==> src/rtl/imem_loader_pkg.sv <==
// Shared types and constants for the boot-time instruction-memory loader.
package imem_loader_pkg;

  localparam int unsigned BYTES_PER_WORD = 4;
  localparam int unsigned LEN_WIDTH      = 16;
  localparam int unsigned WORD_WIDTH     = 8 * BYTES_PER_WORD;

  typedef enum logic [2:0] {
    IDLE,
    LEN0,
    LEN1,
    PAYLOAD,
    CHECK,
    DONE,
    ERROR
  } state_t;

endpackage

==> src/rtl/imem_loader_word_assembler.sv <==
// Collects little-endian payload bytes into one instruction word.
module word_assembler
  import imem_loader_pkg::*;
(
  input  logic                  clk_i,
  input  logic                  rst_ni,
  input  logic                  clear_i,
  input  logic                  byte_en_i,
  input  logic [7:0]            byte_i,
  output logic [WORD_WIDTH-1:0] word_c,
  output logic                  word_ready_c
);

  localparam int unsigned IDX_WIDTH = $clog2(BYTES_PER_WORD);

  logic [IDX_WIDTH-1:0]  byte_idx;
  logic [WORD_WIDTH-1:0] word_q;

  // Byte index wraps naturally after the last byte of a word.
  always_ff @(posedge clk_i) begin
    if (!rst_ni) begin
      byte_idx <= '0;
      word_q   <= '0;
    end else if (clear_i) begin
      byte_idx <= '0;
      word_q   <= '0;
    end else if (byte_en_i) begin
      word_q[8*byte_idx +: 8] <= byte_i;
      byte_idx                <= byte_idx + IDX_WIDTH'(1);
    end
  end

  // Word including the byte being accepted this cycle, so the top can register it directly.
  always_comb begin
    word_c                  = word_q;
    word_c[8*byte_idx +: 8] = byte_i;
  end

  assign word_ready_c = byte_en_i && (byte_idx == IDX_WIDTH'(BYTES_PER_WORD - 1));

endmodule

==> src/rtl/imem_loader.sv <==
// Boot loader: framed byte stream -> instruction-memory writes, checksum check, core reset release.
module imem_loader
  import imem_loader_pkg::*;
#(
  parameter int unsigned         INSTR_WIDTH = 32,
  parameter int unsigned         ADDR_WIDTH  = 32,
  parameter logic [ADDR_WIDTH-1:0] BASE_ADDR = '0,
  parameter int unsigned         MAX_WORDS   = 1024
) (
  input  logic                   clk_i,
  input  logic                   rst_ni,
  input  logic                   start_i,
  input  logic [7:0]             byte_i,
  input  logic                   byte_valid_i,
  output logic                   byte_ready_o,
  output logic                   imem_we_o,
  output logic [ADDR_WIDTH-1:0]  imem_addr_o,
  output logic [INSTR_WIDTH-1:0] imem_wdata_o,
  output logic                   cpu_rst_o,
  output logic                   done_o,
  output logic                   err_o
);

  state_t                state, state_c;
  logic [LEN_WIDTH-1:0]  len;
  logic [LEN_WIDTH-1:0]  len_full_c;
  logic [LEN_WIDTH-1:0]  word_idx;
  logic [7:0]            checksum;
  logic                  xfer_c;
  logic                  start_c;
  logic                  payload_xfer_c;
  logic                  word_ready_c;
  logic [WORD_WIDTH-1:0] word_c;

  assign xfer_c         = byte_valid_i && byte_ready_o;
  assign start_c        = start_i && (state inside {IDLE, DONE, ERROR});
  assign payload_xfer_c = xfer_c && (state == PAYLOAD);
  assign len_full_c     = {byte_i, len[7:0]};

  word_assembler u_word_assembler (
    .clk_i       (clk_i),
    .rst_ni      (rst_ni),
    .clear_i     (start_c),
    .byte_en_i   (payload_xfer_c),
    .byte_i      (byte_i),
    .word_c      (word_c),
    .word_ready_c(word_ready_c)
  );

  // Next-state selection.
  always_comb begin
    state_c = state;
    unique case (state)
      IDLE, DONE, ERROR: if (start_c) state_c = LEN0;
      LEN0:              if (xfer_c) state_c = LEN1;
      LEN1: begin
        if (xfer_c) begin
          if (32'(len_full_c) > MAX_WORDS)     state_c = ERROR;
          else if (len_full_c == '0)           state_c = CHECK;
          else                                 state_c = PAYLOAD;
        end
      end
      PAYLOAD: if (word_ready_c && (word_idx == len - LEN_WIDTH'(1))) state_c = CHECK;
      CHECK:   if (xfer_c) state_c = (byte_i == checksum) ? DONE : ERROR;
      default: state_c = IDLE;
    endcase
  end

  // State, datapath and registered outputs all derive from the chosen next state.
  always_ff @(posedge clk_i) begin
    if (!rst_ni) begin
      state        <= IDLE;
      len          <= '0;
      word_idx     <= '0;
      checksum     <= '0;
      byte_ready_o <= 1'b0;
      imem_we_o    <= 1'b0;
      imem_addr_o  <= '0;
      imem_wdata_o <= '0;
      cpu_rst_o    <= 1'b1;
      done_o       <= 1'b0;
      err_o        <= 1'b0;
    end else begin
      state        <= state_c;
      byte_ready_o <= state_c inside {LEN0, LEN1, PAYLOAD, CHECK};
      done_o       <= (state_c == DONE);
      err_o        <= (state_c == ERROR);
      cpu_rst_o    <= (state_c != DONE);
      imem_we_o    <= word_ready_c;

      if (start_c) begin
        word_idx <= '0;
        checksum <= '0;
      end

      if (xfer_c && state == LEN0) len[7:0]  <= byte_i;
      if (xfer_c && state == LEN1) len[15:8] <= byte_i;
      if (payload_xfer_c)          checksum  <= checksum ^ byte_i;

      if (word_ready_c) begin
        imem_addr_o  <= BASE_ADDR + ADDR_WIDTH'(BYTES_PER_WORD) * ADDR_WIDTH'(word_idx);
        imem_wdata_o <= INSTR_WIDTH'(word_c);
        word_idx     <= word_idx + LEN_WIDTH'(1);
      end
    end
  end

endmodule
==> config.mk <==
export PLATFORM = ihp-sg13g2
export DESIGN_NAME = imem_loader
export DESIGN_NICKNAME = d
export VERILOG_FILES = /design/src/rtl/imem_loader_pkg.sv /design/src/rtl/imem_loader_word_assembler.sv /design/src/rtl/imem_loader.sv
export SDC_FILE = /design/constraint.sdc
export NUM_CORES = 1
export LEC_CHECK = 0
export BUFFER_PORTS_ARGS = -buffer_cell sg13g2_buf_2
export CORE_MARGIN = 20
export CORE_UTILIZATION = 35
export DETAILED_ROUTE_END_ITERATION = 10
export SLEW_MARGIN = 0
export SYNTH_ARGS = -nofsm -noshare
export SYNTH_HDL_FRONTEND = slang
export SYNTH_HIERARCHICAL = 1
export SYNTH_SLANG_ARGS = --single-unit
==> constraint.sdc <==
create_clock -name clk_i -period 5.85 [get_ports clk_i]
set_clock_uncertainty 0.1 [all_clocks]
set_input_delay 0.2925 -clock clk_i [delete_from_list [all_inputs] [get_ports clk_i]]
set_output_delay 0.2925 -clock clk_i [all_outputs]
set_load 0.01 [all_outputs]
**Yosys cells after proc, flatten, opt, wreduce, memory -nomap -nowiden**

Index checks and enable logic that the tools add are counted.

- Register bits after elaboration: 130
- Output and inout bits: 69
- Word-level logic and storage cells: 68

- Add/subtract/negate cells: 4
- Magnitude comparators: 1
- Eq/ne operators: 16
- Shifts and indexed selects: 2
- Multiplexer cells: 14
- Bitwise operators: 2
- Reduce and logical (&&, ||, !) cells: 15

Operator list:

| cell | number |
|---|---|
| $neg A5 Y34 | 1 |
| $shift A8 B34 Y32 const A | 1 |
| $shiftx A8 B34 Y32 | 1 |
| $bwmux W32 | 1 |
| $mux W16 | 2 |
| $mux W3 | 7 |
| $eq A3 B3 Y1 const B | 6 |
| $add A16 B1 Y16 const B | 1 |
| $eq A16 B16 Y1 | 1 |
| $gt A16 B11 Y1 const B | 1 |
| $logic_not A16 Y1 | 1 |
| $mux W8 | 2 |
| $sub A16 B1 Y16 const B | 1 |
| $pmux W3 S5 | 1 |
| $eq A3 B2 Y1 const B | 4 |
| $eq A8 B8 Y1 | 1 |
| $xor A8 B8 Y8 | 1 |
| $logic_and A1 B1 Y1 | 7 |
| $eq A3 B1 Y1 const B | 2 |
| $reduce_bool A2 Y1 | 2 |
| $reduce_bool A4 Y1 | 1 |
| $logic_not A3 Y1 | 1 |
| $ne A3 B3 Y1 const B | 1 |
| $reduce_bool A3 Y1 | 1 |
| 6 further kinds | 6 |

**Longest topological paths before layout**

Gate-level depths: netlist (run 1).

- Depth in word-level cells: 8
- Gate-level depth with buffers: 16

**Hierarchy**

The synthesis (run 1) kept the hierarchy.

Modules (own cells, without submodules):

| module | times used | cells each | area an instance (µm²) |
|---|---|---|---|
| imem_loader | 1 | 637 | 9793.6 |
| word_assembler | 1 | 179 | 3425.6 |

**Least setup slack after synthesis (run 1)**

Ideal clock, no wire load.

- Path type: register to register
- From: reg state[1]
- To: reg err_o
- Library setup time: 0.120 ns
- Arrival: 1.896 ns
- Slack: 3.734 ns
- Cell stages (with the launch flop): 17
- Buffers on the path: 5
- Clock period less this slack: 2.116 ns
- Cells stage by stage: dfrbpq_1 -> buf_1 -> nor2b_1 -> nand2_1 -> or2_1 -> buf_1 -> inv_2 -> nand3_1 -> buf_2 -> buf_2 -> inv_1 -> buf_1 -> nand2_1 -> a221oi_1 -> nand2b_2 -> o21ai_1 -> and4_1

- Cells in the longest elaborated chain, start to end: 7
- Elaborated cells on any way between the ends: 20

RTL lines:

| element | line | source |
|---|---|---|
| start: declaration | imem_loader.sv:24 | `state_t state, state_c;` |
| start signal: assignment | imem_loader.sv:84 | `state <= state_c;` |
| $eq A3 B2 Y1 | imem_loader.sv:37 | `assign payload_xfer_c = xfer_c && (state == PAYLOAD);` |
| $logic_and A1 B1 Y1 | imem_loader.sv:37 |  |
| via payload_xfer_c | imem_loader.sv:31 | `logic payload_xfer_c;` |
| $logic_and A1 B1 Y1 | imem_loader_word_assembler.sv:39 | `assign word_ready_c = byte_en_i && (byte_idx == IDX_WIDTH'(BYTES_PER_WORD - 1));` |
| via word_ready_c | imem_loader.sv:32 | `logic word_ready_c;` |
| $logic_and A1 B1 Y1 | imem_loader.sv:63 | `PAYLOAD: if (word_ready_c && (word_idx == len - LEN_WIDTH'(1))) state_c = CHECK;` |
| $mux W3 | imem_loader.sv:63 |  |
| $pmux W3 S5 | imem_loader.sv:53 | `unique case (state)` |
| $eq A3 B3 Y1 | imem_loader.sv:87 | `err_o <= (state_c == ERROR);` |
| end signal: assignment | imem_loader.sv:87 |  |
| end: declaration | imem_loader.sv:21 | `output logic err_o` |

The timed path passes the listed nets, and every way through them passes these cells.
A chain may end at the register's enable or synchronous reset.

**Final worst setup path (run 1)**

- From: reg state[1]
- To: reg imem_wdata_o[7]

- Cells in the longest elaborated chain, start to end: 3

RTL lines:

| element | line | source |
|---|---|---|
| $eq A3 B2 Y1 | imem_loader.sv:37 |  |
| $logic_and A1 B1 Y1 | imem_loader.sv:37 |  |
| via payload_xfer_c | imem_loader.sv:31 |  |
| $logic_and A1 B1 Y1 | imem_loader_word_assembler.sv:39 |  |
| via word_ready_c | imem_loader.sv:32 |  |
| end signal: assignment | imem_loader.sv:102 | `imem_wdata_o <= INSTR_WIDTH'(word_c);` |
| end: declaration | imem_loader.sv:18 | `output logic [INSTR_WIDTH-1:0] imem_wdata_o,` |

The timed path passes the listed nets, and every way through them passes these cells.

==> results of run 1 <==
## power breakdown
part	total [uW]	internal (uW)	switching (uW)
logic	122	41.7	79.8
clock network	1130	810	324
registers	1220	1210	6.64
total	2480	2070	410
## critical path, delay by kind of cell (launching register included)
family,cells,cell delay (ns)
buf+inv,6,0.90
simple gates,5,0.71
flops,1,0.24
compound gates,1,0.07
## layer usage
layer   wire [um]  part of all wire (%)  track usage (%)
Metal2      13690                    55            14.93
Metal5         55                  0.22                0
Metal3      11000                    44            9.923
Metal4        356                   1.4                0
## logic make-up (layout without fill, tap and decap cells)
kind of cell,Yosys count,in the layout
and+or+nand+nor,341,341
other,3,146
DFF,130,130
AOI/OAI and AO/OA,145,145
muxes,46,46
buffers and inverters,112,207
xor gates and xnor gates,39,39
## Yosys cell counts (2+ instances only)
master / instances
sg13g2_a21o_1: 4
sg13g2_a21oi_1: 80
sg13g2_a221oi_1: 2
sg13g2_a22oi_1: 15
sg13g2_and2_1: 22
sg13g2_and3_1: 3
sg13g2_and4_1: 2
sg13g2_buf_1: 65
sg13g2_buf_16: 2
sg13g2_buf_2: 14
sg13g2_buf_4: 5
sg13g2_buf_8: 5
sg13g2_dfrbpq_1: 130
sg13g2_inv_1: 20
sg13g2_mux2_1: 45
sg13g2_nand2_1: 90
sg13g2_nand2b_1: 52
sg13g2_nand3_1: 39
sg13g2_nand3b_1: 18
sg13g2_nand4_1: 10
sg13g2_nor2_1: 45
sg13g2_nor2b_1: 23
sg13g2_nor3_1: 11
sg13g2_nor4_1: 12
sg13g2_nor4_2: 2
sg13g2_o21ai_1: 44
sg13g2_or2_1: 2
sg13g2_or3_1: 2
sg13g2_tiehi: 2
sg13g2_xnor2_1: 22
sg13g2_xor2_1: 17
## worst max-delay path by stage
stage | start | endpoint | cells past startpoint
after floorplan | state[1] | err_o | 16
after global placement | state[1] | imem_wdata_o[29] | 12
after detailed placement | state[1] | imem_wdata_o[7] | 12
after CTS | state[1] | imem_wdata_o[7] | 12
after global routing | state[1] | imem_wdata_o[7] | 12
final | state[1] | imem_wdata_o[7] | 12
## stage by stage
step | std cells | power, uW | util (%)
global placement | 1003 | 1349 | 39.49
CTS | 1054 | 2490 | 43.62
finish | 1054 | 2477 | 43.62
floorplan | 959 | 1321 | -
global route | 1054 | 2552 | 43.62
detailed placement | 1003 | 1349 | 39.49
## final cells by class
class                           count  area [um^2]
Timing Repair Buffer              135         1096
Tie cell                          146         1060
Sequential cell                   130         6369
Fill cell                        2221        20660
Multi-Input combinational cell    571         5833
Inverter                           21        116.1
Clock inverter                      2        10.89
Clock buffer                       49         1504
## sequential cells by signal, summed over array words and instances, names as in the netlist
signal	flops
byte_ready_o	1
checksum	8
cpu_rst_o	1
done_o	1
err_o	1
imem_addr_o	16
imem_wdata_o	32
imem_we_o	1
len	16
state	3
u_word_assembler/byte_idx	2
u_word_assembler/word_q	32
word_idx	16
## layout by cell type, fill, tap and decap left out, drive strengths merged, types with 39 or more instances in the layout
cell / instances
nand2b: 53
tiehi: 130
mux2: 45
nand2: 91
dfrbpq: 130
nor2: 46
nand3: 39
buf: 184
o21ai: 44
a21oi: 80
==> impl_metrics.yaml, run 1 <==
status:
  run_status: "finished with violations"
  failed_checks: "fanout limit"
route:
  detailed_routing_iterations_pass_1: 5
  post_drt_via_cell_ratio: 5.592
  antenna_violating_nets_post_route: 0
  dr_total_vias: 5894
  first_iter_violations: 200
  post-route-drc-count: 0
  wl_per_cell_um: 23.81
  totalWireLength_um: 25100
worst_setup_path:
  critical_path.endpoint_type: "flop"
  worstSetupStartpointType: "flop"
  cpMaxStageDelayCell: "sg13g2_dfrbpq_1"
  cp_slowest_stage_delay_ns: 0.24
  largest_driver_fanout_on_the_critical_path: 8
  critical_path_arrival_ns: 2.28
  path_cells: "nor2b_1 -> nand2_1 -> or2_1 -> inv_2 -> nand3_1 -> inv_1 -> buf_1 -> buf_1 -> buf_1 -> buf_1 -> nand2b_1 -> a21oi_1"
  timing.rr.start: "state[1]"
  critPathRequiredTime_ns: 5.99
  worst_path_most_repeated_cell: "sg13g2_buf_1"
  worst-setup-path-type: "flop to flop"
  reg2reg_setup_slack_ns: 3.71
  r2r_end: "imem_wdata_o[7]"
  r2r.worst_path.cells: 12
logic_synthesis:
  synthSimpleGateAreaFrac_pct: 23.03
  area_fraction_in_compound_gates_after_synthesis_pct: 10.34
  synth_comb_area_leader: "simple AND/OR/NAND/NOR gates"
  synth_area_per_inst_um2: 16.20
  yosysTopAreaCell: "sg13g2_dfrbpq_1"
  post_synthesis_cells: 816
  yosys_most_used_dff: "sg13g2_dfrbpq_1"
  synthXorXnorAreaFrac_pct: 4.282
  synthMuxAreaShare_pct: 6.465
  synth-warning-count: 4
  yosys.area.top_type_share_pct: 48.18
  netlist_area_um2: 13220
  synth_area_leaders: "sg13g2_dfrbpq_1 48%, sg13g2_mux2_1 6.2%, sg13g2_a21oi_1 5.5%"
  synth.distinct_cells: 42
  synth.ff_latch_count: 130
  seq_area_frac_synth_pct: 48.18
placed_design:
  routabilityCongestion: 0.4824
  hpwl_um: 19140
  preCtsSetupSlack_ns: 3.705
  io_buffers: 64
  dpl_cell_area_um2: 14470
power:
  ir_drop_mv: 3.236
  p_leak_uw: 1.371
  p_per_area_nw_per_um2: 155.0
floorplanning:
  placement_rows: 50
  die_width_um: 234.3
  io_pins: 81
  number_of_tap_cells_added_at_floorplan: 0
  floorplan.initialDensity_pct: 36.07
  core-area_um2: 36650
  dieArea_um2: 54920
  floorplan.die.height_um: 234.3
clock_tree:
  cts.path.max_buffers: 3
  cts_post_setup_buffers_inserted: 0
  clk_pin_slew_worst_paths_ns: 0.02
  cts_tree: "built"
  hold_buffers: 0
  cts_sinks: 130
  cts_inserted_buffers: 49
  clockRootBuffer: "sg13g2_buf_8"
  postCtsResizedCells: 0
  cts.htree.levels: 5
  clkLatencyLatePin_ns: 0.37
sta:
  setup_total_negative_slack_ns: 0
  maxSlewHeadroom_pct: 81.64
  fanout_violations: 1
  hold_ws_ns: 0.06828
  max_freq_mhz: 467.1
  final-setup-viol-count: 0
  timing.final.max_slew_violations: 0
  rsz0062_at_grt: "no"
  layout_worst_path_cycle_share_pct: 36.60
  hold_viol: 0
  worst_slew_pin_slew_ns: 0.4603
  layout_setup_ws_ns: 3.709
  final_period_minus_worst_setup_slack_ns: 2.141
layout:
  fin_nets: 1066
  stdcell_area_um2: 15990
  diode_count: 0
  post_route_cells_drive_above_1_share_pct: 11.67
  syn_to_final_growth_pct: 20.94
hold_path:
  timing.hold.worst_endpoint: "checksum[5]"
  timing.hold.worst.class: "input pin to flop"
  worst_hold_path.num_cells: 3
  hold_start: "byte_i[5]"
grt:
  initial_antenna_violation_count: 0
  grt-ovfl-total: 0
  grt_usage_pct: 6.080
  grt_start_max_net_pins: 17
  grt_pass1_vias: 6148
  grt_first_pass_wirelength_um: 38970
flow_run:
  timing.max_cap.violations: 0
Power figures use the tool's default switching activity.
==> inputs of run 2 (changes only) <==
Clock period 5.85 ns to 2.1 ns, I/O delays scaled along.
==> run 2 against run 1 <==
  * The run still ends with fanout limit unresolved
  * Die area is the same
  * Non-clock buffer count rose by 19
  * Utilization rose by 0.68 points
  * Sequential power increased to 2.8 times the previous value
  * Critical path depth is 1 lower
  * Count of clock-buffer cells in the layout unchanged
  * Routed wire length fell by 2.8%
  * First-iteration DRC count is 2.0% higher
  * Sequential cell count unchanged
  * Final cell count up 1.8%
  * Global-route usage decreased by 0.15 points
  * Maximum frequency grew 12%
  * Largest cell class unchanged
  * Largest power group unchanged
==> impl_metrics.yaml, run 2 (same netlist as run 1, synthesis figures left out) <==
status:
  run_status: "finished with violations"
  failed_checks: "fanout limit"
power:
  p_per_area_nw_per_um2: 427.0
  power.switching_fraction_pct: 16.70
  p_leak_uw: 1.365
  p_switching_uw: 1158
  combinational_fraction_of_design_power_pct: 5.3
  internal_power_uw: 5773
  clkPwrFrac_pct: 45.7
  ir_drop_mv: 9.057
  power_frac_seq_pct: 49.0
floorplanning:
  die_width_um: 234.3
  core-area_um2: 36650
  dieArea_um2: 54920
  number_of_tap_cells_added_at_floorplan: 0
  floorplan.initialDensity_pct: 36.07
  io_pins: 81
  floorplan.die.height_um: 234.3
  placement_rows: 50
grt:
  grt_first_pass_wirelength_um: 38400
  grt_start_max_net_pins: 17
  initial_antenna_violation_count: 0
  grt_usage_pct: 5.934
  grt_pass1_vias: 6071
  grt-ovfl-total: 0
route:
  first_iter_violations: 204
  wl_per_cell_um: 22.75
  metal4_length_um: 315
  dr_wl_metal3_um: 10510
  post-route-drc-count: 0
  post_drt_via_cell_ratio: 5.440
  detailed_routing_iterations_pass_1: 4
  totalWireLength_um: 24410
  antenna_violating_nets_post_route: 0
  route.layer.metal2.wl_um: 13580
  route.top_layer_used: "Metal4"
  dr_total_vias: 5837
clock_tree:
  clkLatencyLatePin_ns: 0.37
  cts.path.max_buffers: 3
  clk_pin_slew_worst_paths_ns: 0.02
  cts_tree: "built"
  cts_inserted_buffers: 49
  cts.htree.levels: 5
  clockRootBuffer: "sg13g2_buf_8"
  cts_sinks: 130
  cts_post_setup_buffers_inserted: 0
sta:
  timing.final.max_slew_violations: 0
  setup_total_negative_slack_ns: 0
  layout_setup_ws_ns: 0.1969
  max_freq_mhz: 525.4
  final_period_minus_worst_setup_slack_ns: 1.903
  fanout_violations: 1
  maxSlewHeadroom_pct: 80.04
  worst_slew_pin_slew_ns: 0.5004
  layout_worst_path_cycle_share_pct: 90.63
  final-setup-viol-count: 0
  hold_viol: 0
  rsz0062_at_grt: "no"
placed_design:
  routabilityCongestion: 0.4808
  io_buffers: 64
  preCtsSetupSlack_ns: 0.1687
  hpwl_um: 18840
layout:
  final_cell_mix: "130 x sg13g2_dfrbpq_1, 130 x sg13g2_tiehi, 90 x sg13g2_nand2_1, 80 x sg13g2_a21oi_1, 76 x sg13g2_buf_1"
  post_route_cells_drive_above_1_share_pct: 12.12
  syn_to_final_growth_pct: 22.82
  postLayoutCoreUtil_pct: 44.30
  registers_with_the_most_flip_flops: "imem_wdata_o x32, u_word_assembler/word_q x32"
  diode_count: 0
  fin_nets: 1085
worst_setup_path:
  worst-setup-path-type: "flop to flop"
  path_cells: "nor2b_2 -> nand2_1 -> or2_1 -> inv_2 -> nand3_1 -> inv_2 -> nand2_1 -> a221oi_1 -> nand2b_2 -> o21ai_1 -> and4_1"
  critical_path_arrival_ns: 2.05
  reg2reg_setup_slack_ns: 0.20
  largest_driver_fanout_on_the_critical_path: 8
  critPathRequiredTime_ns: 2.25
  critical_path.endpoint_type: "flop"
  worstSetupStartpointType: "flop"
  r2r.worst_path.cells: 11
  cpMaxStageDelayCell: "sg13g2_dfrbpq_1"
  cp_slowest_stage_delay_ns: 0.24
hold_path:
  worst_hold_path.num_cells: 5
  timing.hold.worst.class: "input pin to flop"
flow_run:
  timing.max_cap.violations: 0
-- run 2: final timing paths --
| check | from | to |
|---|---|---|
| worst max register to register | state[1] | err_o |
| worst min-delay path | start_i | cpu_rst_o |
| worst max-delay path | state[1] | err_o |
| worst min register to register | u_word_assembler/word_q[12] | u_word_assembler/word_q[12] |
-- run 2: final cells by class --
| type | instances | area [um^2] |
|---|---|---|
| fill | 2186 | 20410 |
| inverter | 21 | 117.9 |
| tie | 146 | 1060 |
| timing repair buffer | 154 | 1339 |
| clock inverter | 2 | 10.89 |
| sequential | 130 | 6369 |
| multi-input combinational | 571 | 5837 |
| clock buffer | 49 | 1504 |
-- run 2: critical path, delay by kind of cell, from the launching register on --
kind / cells / cell delay [ns]
AOI/OAI and AO/OA: 2 / 0.32
DFF: 1 / 0.24
and+or+nand+nor: 7 / 0.94
buffers and inverters: 2 / 0.20
-- run 2: power groups by stage --
stage               registers, uW  clock network [uW]  logic (uW)
floorplan                    3420                   0         260
global placement             3420                   0         347
detailed placement           3420                   0         348
CTS                          3400                3200         361
global route                 3400                3320         407
finish                       3400                3170         364
-- run 2: layer usage --
layer	vias up	global-route usage, %
Metal5	-	0
Metal2	2562	14.78
Metal3	65	9.492
Metal4	0	0.03993
Metal1	3210	-
-- run 2: stage by stage --
stage | area [um^2] | cells | total power [uW] | hold WS, ns
2_1_floorplan | 14260 | 959 | 3680 | 0.1377
3_3_place_gp | 14570 | 1013 | 3769 | 0.1755
3_5_place_dp | 14570 | 1013 | 3771 | 0.1807
4_1_cts | 16240 | 1073 | 6953 | 0.05233
5_1_grt | 16240 | 1073 | 7128 | 0.06161
6_report | 16240 | 1073 | 6933 | 0.05879
-- run 2: timing repair --
action,in CTS,in global routing
hold buffers,9,0
resized for setup,0,1
endpoints found under the setup margin,0,5
hold endpoints to repair,29,0
==> inputs of run 3 (changes only) <==
Settings changed: ABC_AREA from default to 1.
==> run 3 against run 2 <==
  * Routed wire length about the same
  * Non-clock buffer count decreased by 6
  * Critical path depth increased by 2
  * Total power increased by 0.61%
  * Synthesized cell count increased by 6.5%
  * Highest routed layer unchanged
  * Hold slack improved by 0.023 ns
  * Cell area decreased by 1.5%
  * Sequential cell count unchanged
  * Setup slack got worse by 0.10 ns
  * Clock power about the same
  * The run still ends with fanout limit unresolved
  * Global-route usage increased by 0.22 points
  * Area after synthesis decreased by 4.3%
==> impl_metrics.yaml, run 3 <==
status:
  failed_checks: "fanout limit"
  run_status: "finished with violations"
power:
  ir_drop_mv: 12.55
  p_switching_uw: 1193
  internal_power_uw: 5781
  fin_total_pwr_uw: 6975
  p_leak_uw: 1.274
  power.switching_fraction_pct: 17.10
  clkPwrFrac_pct: 45.5
  p_per_area_nw_per_um2: 436.3
  combinational_fraction_of_design_power_pct: 5.8
  power_frac_seq_pct: 48.7
route:
  antenna_violating_nets_post_route: 0
  detailed_routing_iterations_pass_1: 5
  post-route-drc-count: 0
  dr_total_vias: 6023
  wl_per_cell_um: 21.22
  post_drt_via_cell_ratio: 5.237
  first_iter_violations: 330
  totalWireLength_um: 24410
logic_synthesis:
  yosys_most_used_dff: "sg13g2_dfrbpq_1"
  netlist_top_cells_count: "130 x sg13g2_dfrbpq_1, 112 x sg13g2_inv_1, 107 x sg13g2_nand2_1"
  yosys.area.top_type_share_pct: 50.32
  seq_area_frac_synth_pct: 50.32
  synth.ff_latch_count: 130
  synth.distinct_cells: 33
  synth_area_per_inst_um2: 14.57
  synth_area_leaders: "sg13g2_dfrbpq_1 50%, sg13g2_o21ai_1 6.9%, sg13g2_a21oi_1 6.8%"
  synth-warning-count: 4
  netlist_area_um2: 12660
  yosysTopAreaCell: "sg13g2_dfrbpq_1"
  post_synthesis_cells: 869
  synth_most_common_cell: "sg13g2_dfrbpq_1"
sta:
  hold_viol: 0
  layout_worst_path_cycle_share_pct: 95.48
  final_period_minus_worst_setup_slack_ns: 2.005
  setup_total_negative_slack_ns: 0
  rsz0062_at_grt: "yes"
  max_freq_mhz: 498.7
  worst_slew_pin_slew_ns: 0.3408
  fanout_violations: 1
  final-setup-viol-count: 0
  maxSlewHeadroom_pct: 86.41
  timing.final.max_slew_violations: 0
grt:
  grt_pass1_vias: 6112
  gr-usage-metal2_pct: 14.79
  grt_usage_pct: 6.155
  grt_first_pass_wirelength_um: 37860
  initial_antenna_violation_count: 0
  grt_start_max_net_pins: 17
  metal3_capacity_usage_during_global_routing_pct: 10.28
  grt_busiest_layer: "Metal2"
  grt-ovfl-total: 0
  grt_use_metal4_pct: 0
clock_tree:
  cts_tree: "built"
  cts_inserted_buffers: 49
  clockRootBuffer: "sg13g2_buf_8"
  cts_post_setup_buffers_inserted: 0
  clk_pin_slew_worst_paths_ns: 0.02
  cts.htree.levels: 5
  cts.path.max_buffers: 3
  cts_sinks: 130
  clkLatencyLatePin_ns: 0.37
layout:
  post_route_cells_drive_above_1_share_pct: 15.83
  registers_with_the_most_flip_flops: "imem_wdata_o x32, u_word_assembler/word_q x32"
  fin_nets: 1162
  final_cell_mix: "130 x sg13g2_tiehi, 128 x sg13g2_dfrbpq_1, 113 x sg13g2_inv_1, 101 x sg13g2_nand2_1, 96 x sg13g2_o21ai_1"
  diode_count: 0
  layout.cells.most_common: "sg13g2_tiehi"
  postLayoutCoreUtil_pct: 45.52
  finish.cell_count_without_fillers: 1150
  syn_to_final_growth_pct: 26.30
worst_setup_path:
  r2r.worst_path.cells: 13
  reg2reg_setup_slack_ns: 0.09
  worst_setup_path_endpoint: "err_o"
  largest_driver_fanout_on_the_critical_path: 4
  worstSetupStartpointType: "flop"
  timing.rr.start: "len[4]"
  critical_path.startpoint: "len[4]"
  critPathRequiredTime_ns: 2.24
  cp_slowest_stage_delay_ns: 0.22
  crit_family: "simple AND/OR/NAND/NOR gates"
  critical_path_arrival_ns: 2.15
  cpMaxStageDelayCell: "sg13g2_nand4_1"
  path_cells: "inv_1 -> nand4_1 -> nor3_1 -> nand4_1 -> nor3_2 -> nand3_1 -> a21oi_1 -> nand2_1 -> nand2_1 -> nand4_1 -> nand2_2 -> nand3_1 -> nor2_1"
  worst_path_most_repeated_cell: "sg13g2_nand4_1"
  crit_buf_inv: 1
  critical_path.endpoint_type: "flop"
  worst-setup-path-type: "flop to flop"
  r2r_end: "err_o"
  worstSetupPathDepth: 13
floorplanning:
  floorplan.initialDensity_pct: 36.04
  number_of_tap_cells_added_at_floorplan: 0
  placement_rows: 49
  dieArea_um2: 52980
  floorplan.die.height_um: 230.2
  core-area_um2: 35120
  die_width_um: 230.2
  io_pins: 81
placed_design:
  io_buffers: 64
  place.detailed.instances: 1088
  routabilityCongestion: 0.5074
  hpwl_um: 18460
hold_path:
  timing.hold.worst.class: "input pin to flop"
flow_run:
  timing.max_cap.violations: 0
-- run 3: tightest hold or removal path, cell delays in order --
cell	delay [ns]
sg13g2_buf_2	0.06
sg13g2_nand2_1	0.06
sg13g2_nor2_2	0.05
sg13g2_buf_1	0.13
sg13g2_nand2_1	0.06
sg13g2_a21oi_1	0.05
-- run 3: worst min path at each step --
| stage | cells past startpoint | to | from | slack [ns] |
|---|---|---|---|---|
| after floorplan | 2 | u_word_assembler/word_q[24] | byte_i[0] | 0.13 |
| after global placement | 2 | imem_addr_o[17] | imem_addr_o[17] | 0.18 |
| after detailed placement | 2 | imem_addr_o[4] | imem_addr_o[4] | 0.18 |
| after CTS | 6 | checksum[6] | byte_valid_i | 0.09 |
| after global routing | 6 | checksum[6] | byte_valid_i | 0.11 |
| final | 6 | checksum[6] | byte_valid_i | 0.08 |
-- run 3: cell type report --
class	instances	area, um^2
timing repair buffer	148	1294
fill	2134	19130
clock buffer	49	1504
tie	146	1060
multi-input combinational	558	5091
inverter	117	655.0
sequential	130	6372
clock inverter	2	10.89
-- run 3: cells by family after synthesis --
| group | after synthesis | synth area share, % |
|---|---|---|
| other | 3 | 0.1720 |
| xor gates and xnor gates | 20 | 2.294 |
| buffers and inverters | 178 | 9.662 |
| DFF | 130 | 50.32 |
| AOI/OAI and AO/OA | 203 | 14.82 |
| and+or+nand+nor | 335 | 22.74 |
-- run 3: through the flow --
step                      cell area (um^2)  setup slack [ns]  hold slack [ns]
final                                15990           0.09496          0.08202
after detailed placement             14240           0.03749           0.1818
after global routing                 15990           -0.1510           0.1122
after floorplan                      13700           0.01113           0.1279
after global placement               14240            0.1068           0.1815
after CTS                            15940           0.01351          0.08540
-- run 3: what timing repair did --
| item | 4_1_cts | 5_1_grt |
|---|---|---|
| setup endpoints to repair | 0 | 13 |
| hold buffers | 11 | 0 |
| gates resized for setup | 0 | 15 |
| endpoints found under the hold margin | 28 | 0 |
-- run 3: power groups by stage --
stage	Combinational, uW	Clock (uW)	Sequential (uW)
after global placement	383	0	3420
after detailed placement	381	0	3420
after global routing	466	3330	3390
after floorplan	298	0	3420
final	408	3170	3390
after CTS	399	3200	3390
-- run 3: layer usage --
metal,vias up,wire length [um]
Metal1,3308,-
Metal2,2628,13010
Metal3,87,10850
Metal4,0,549
Metal5,-,0
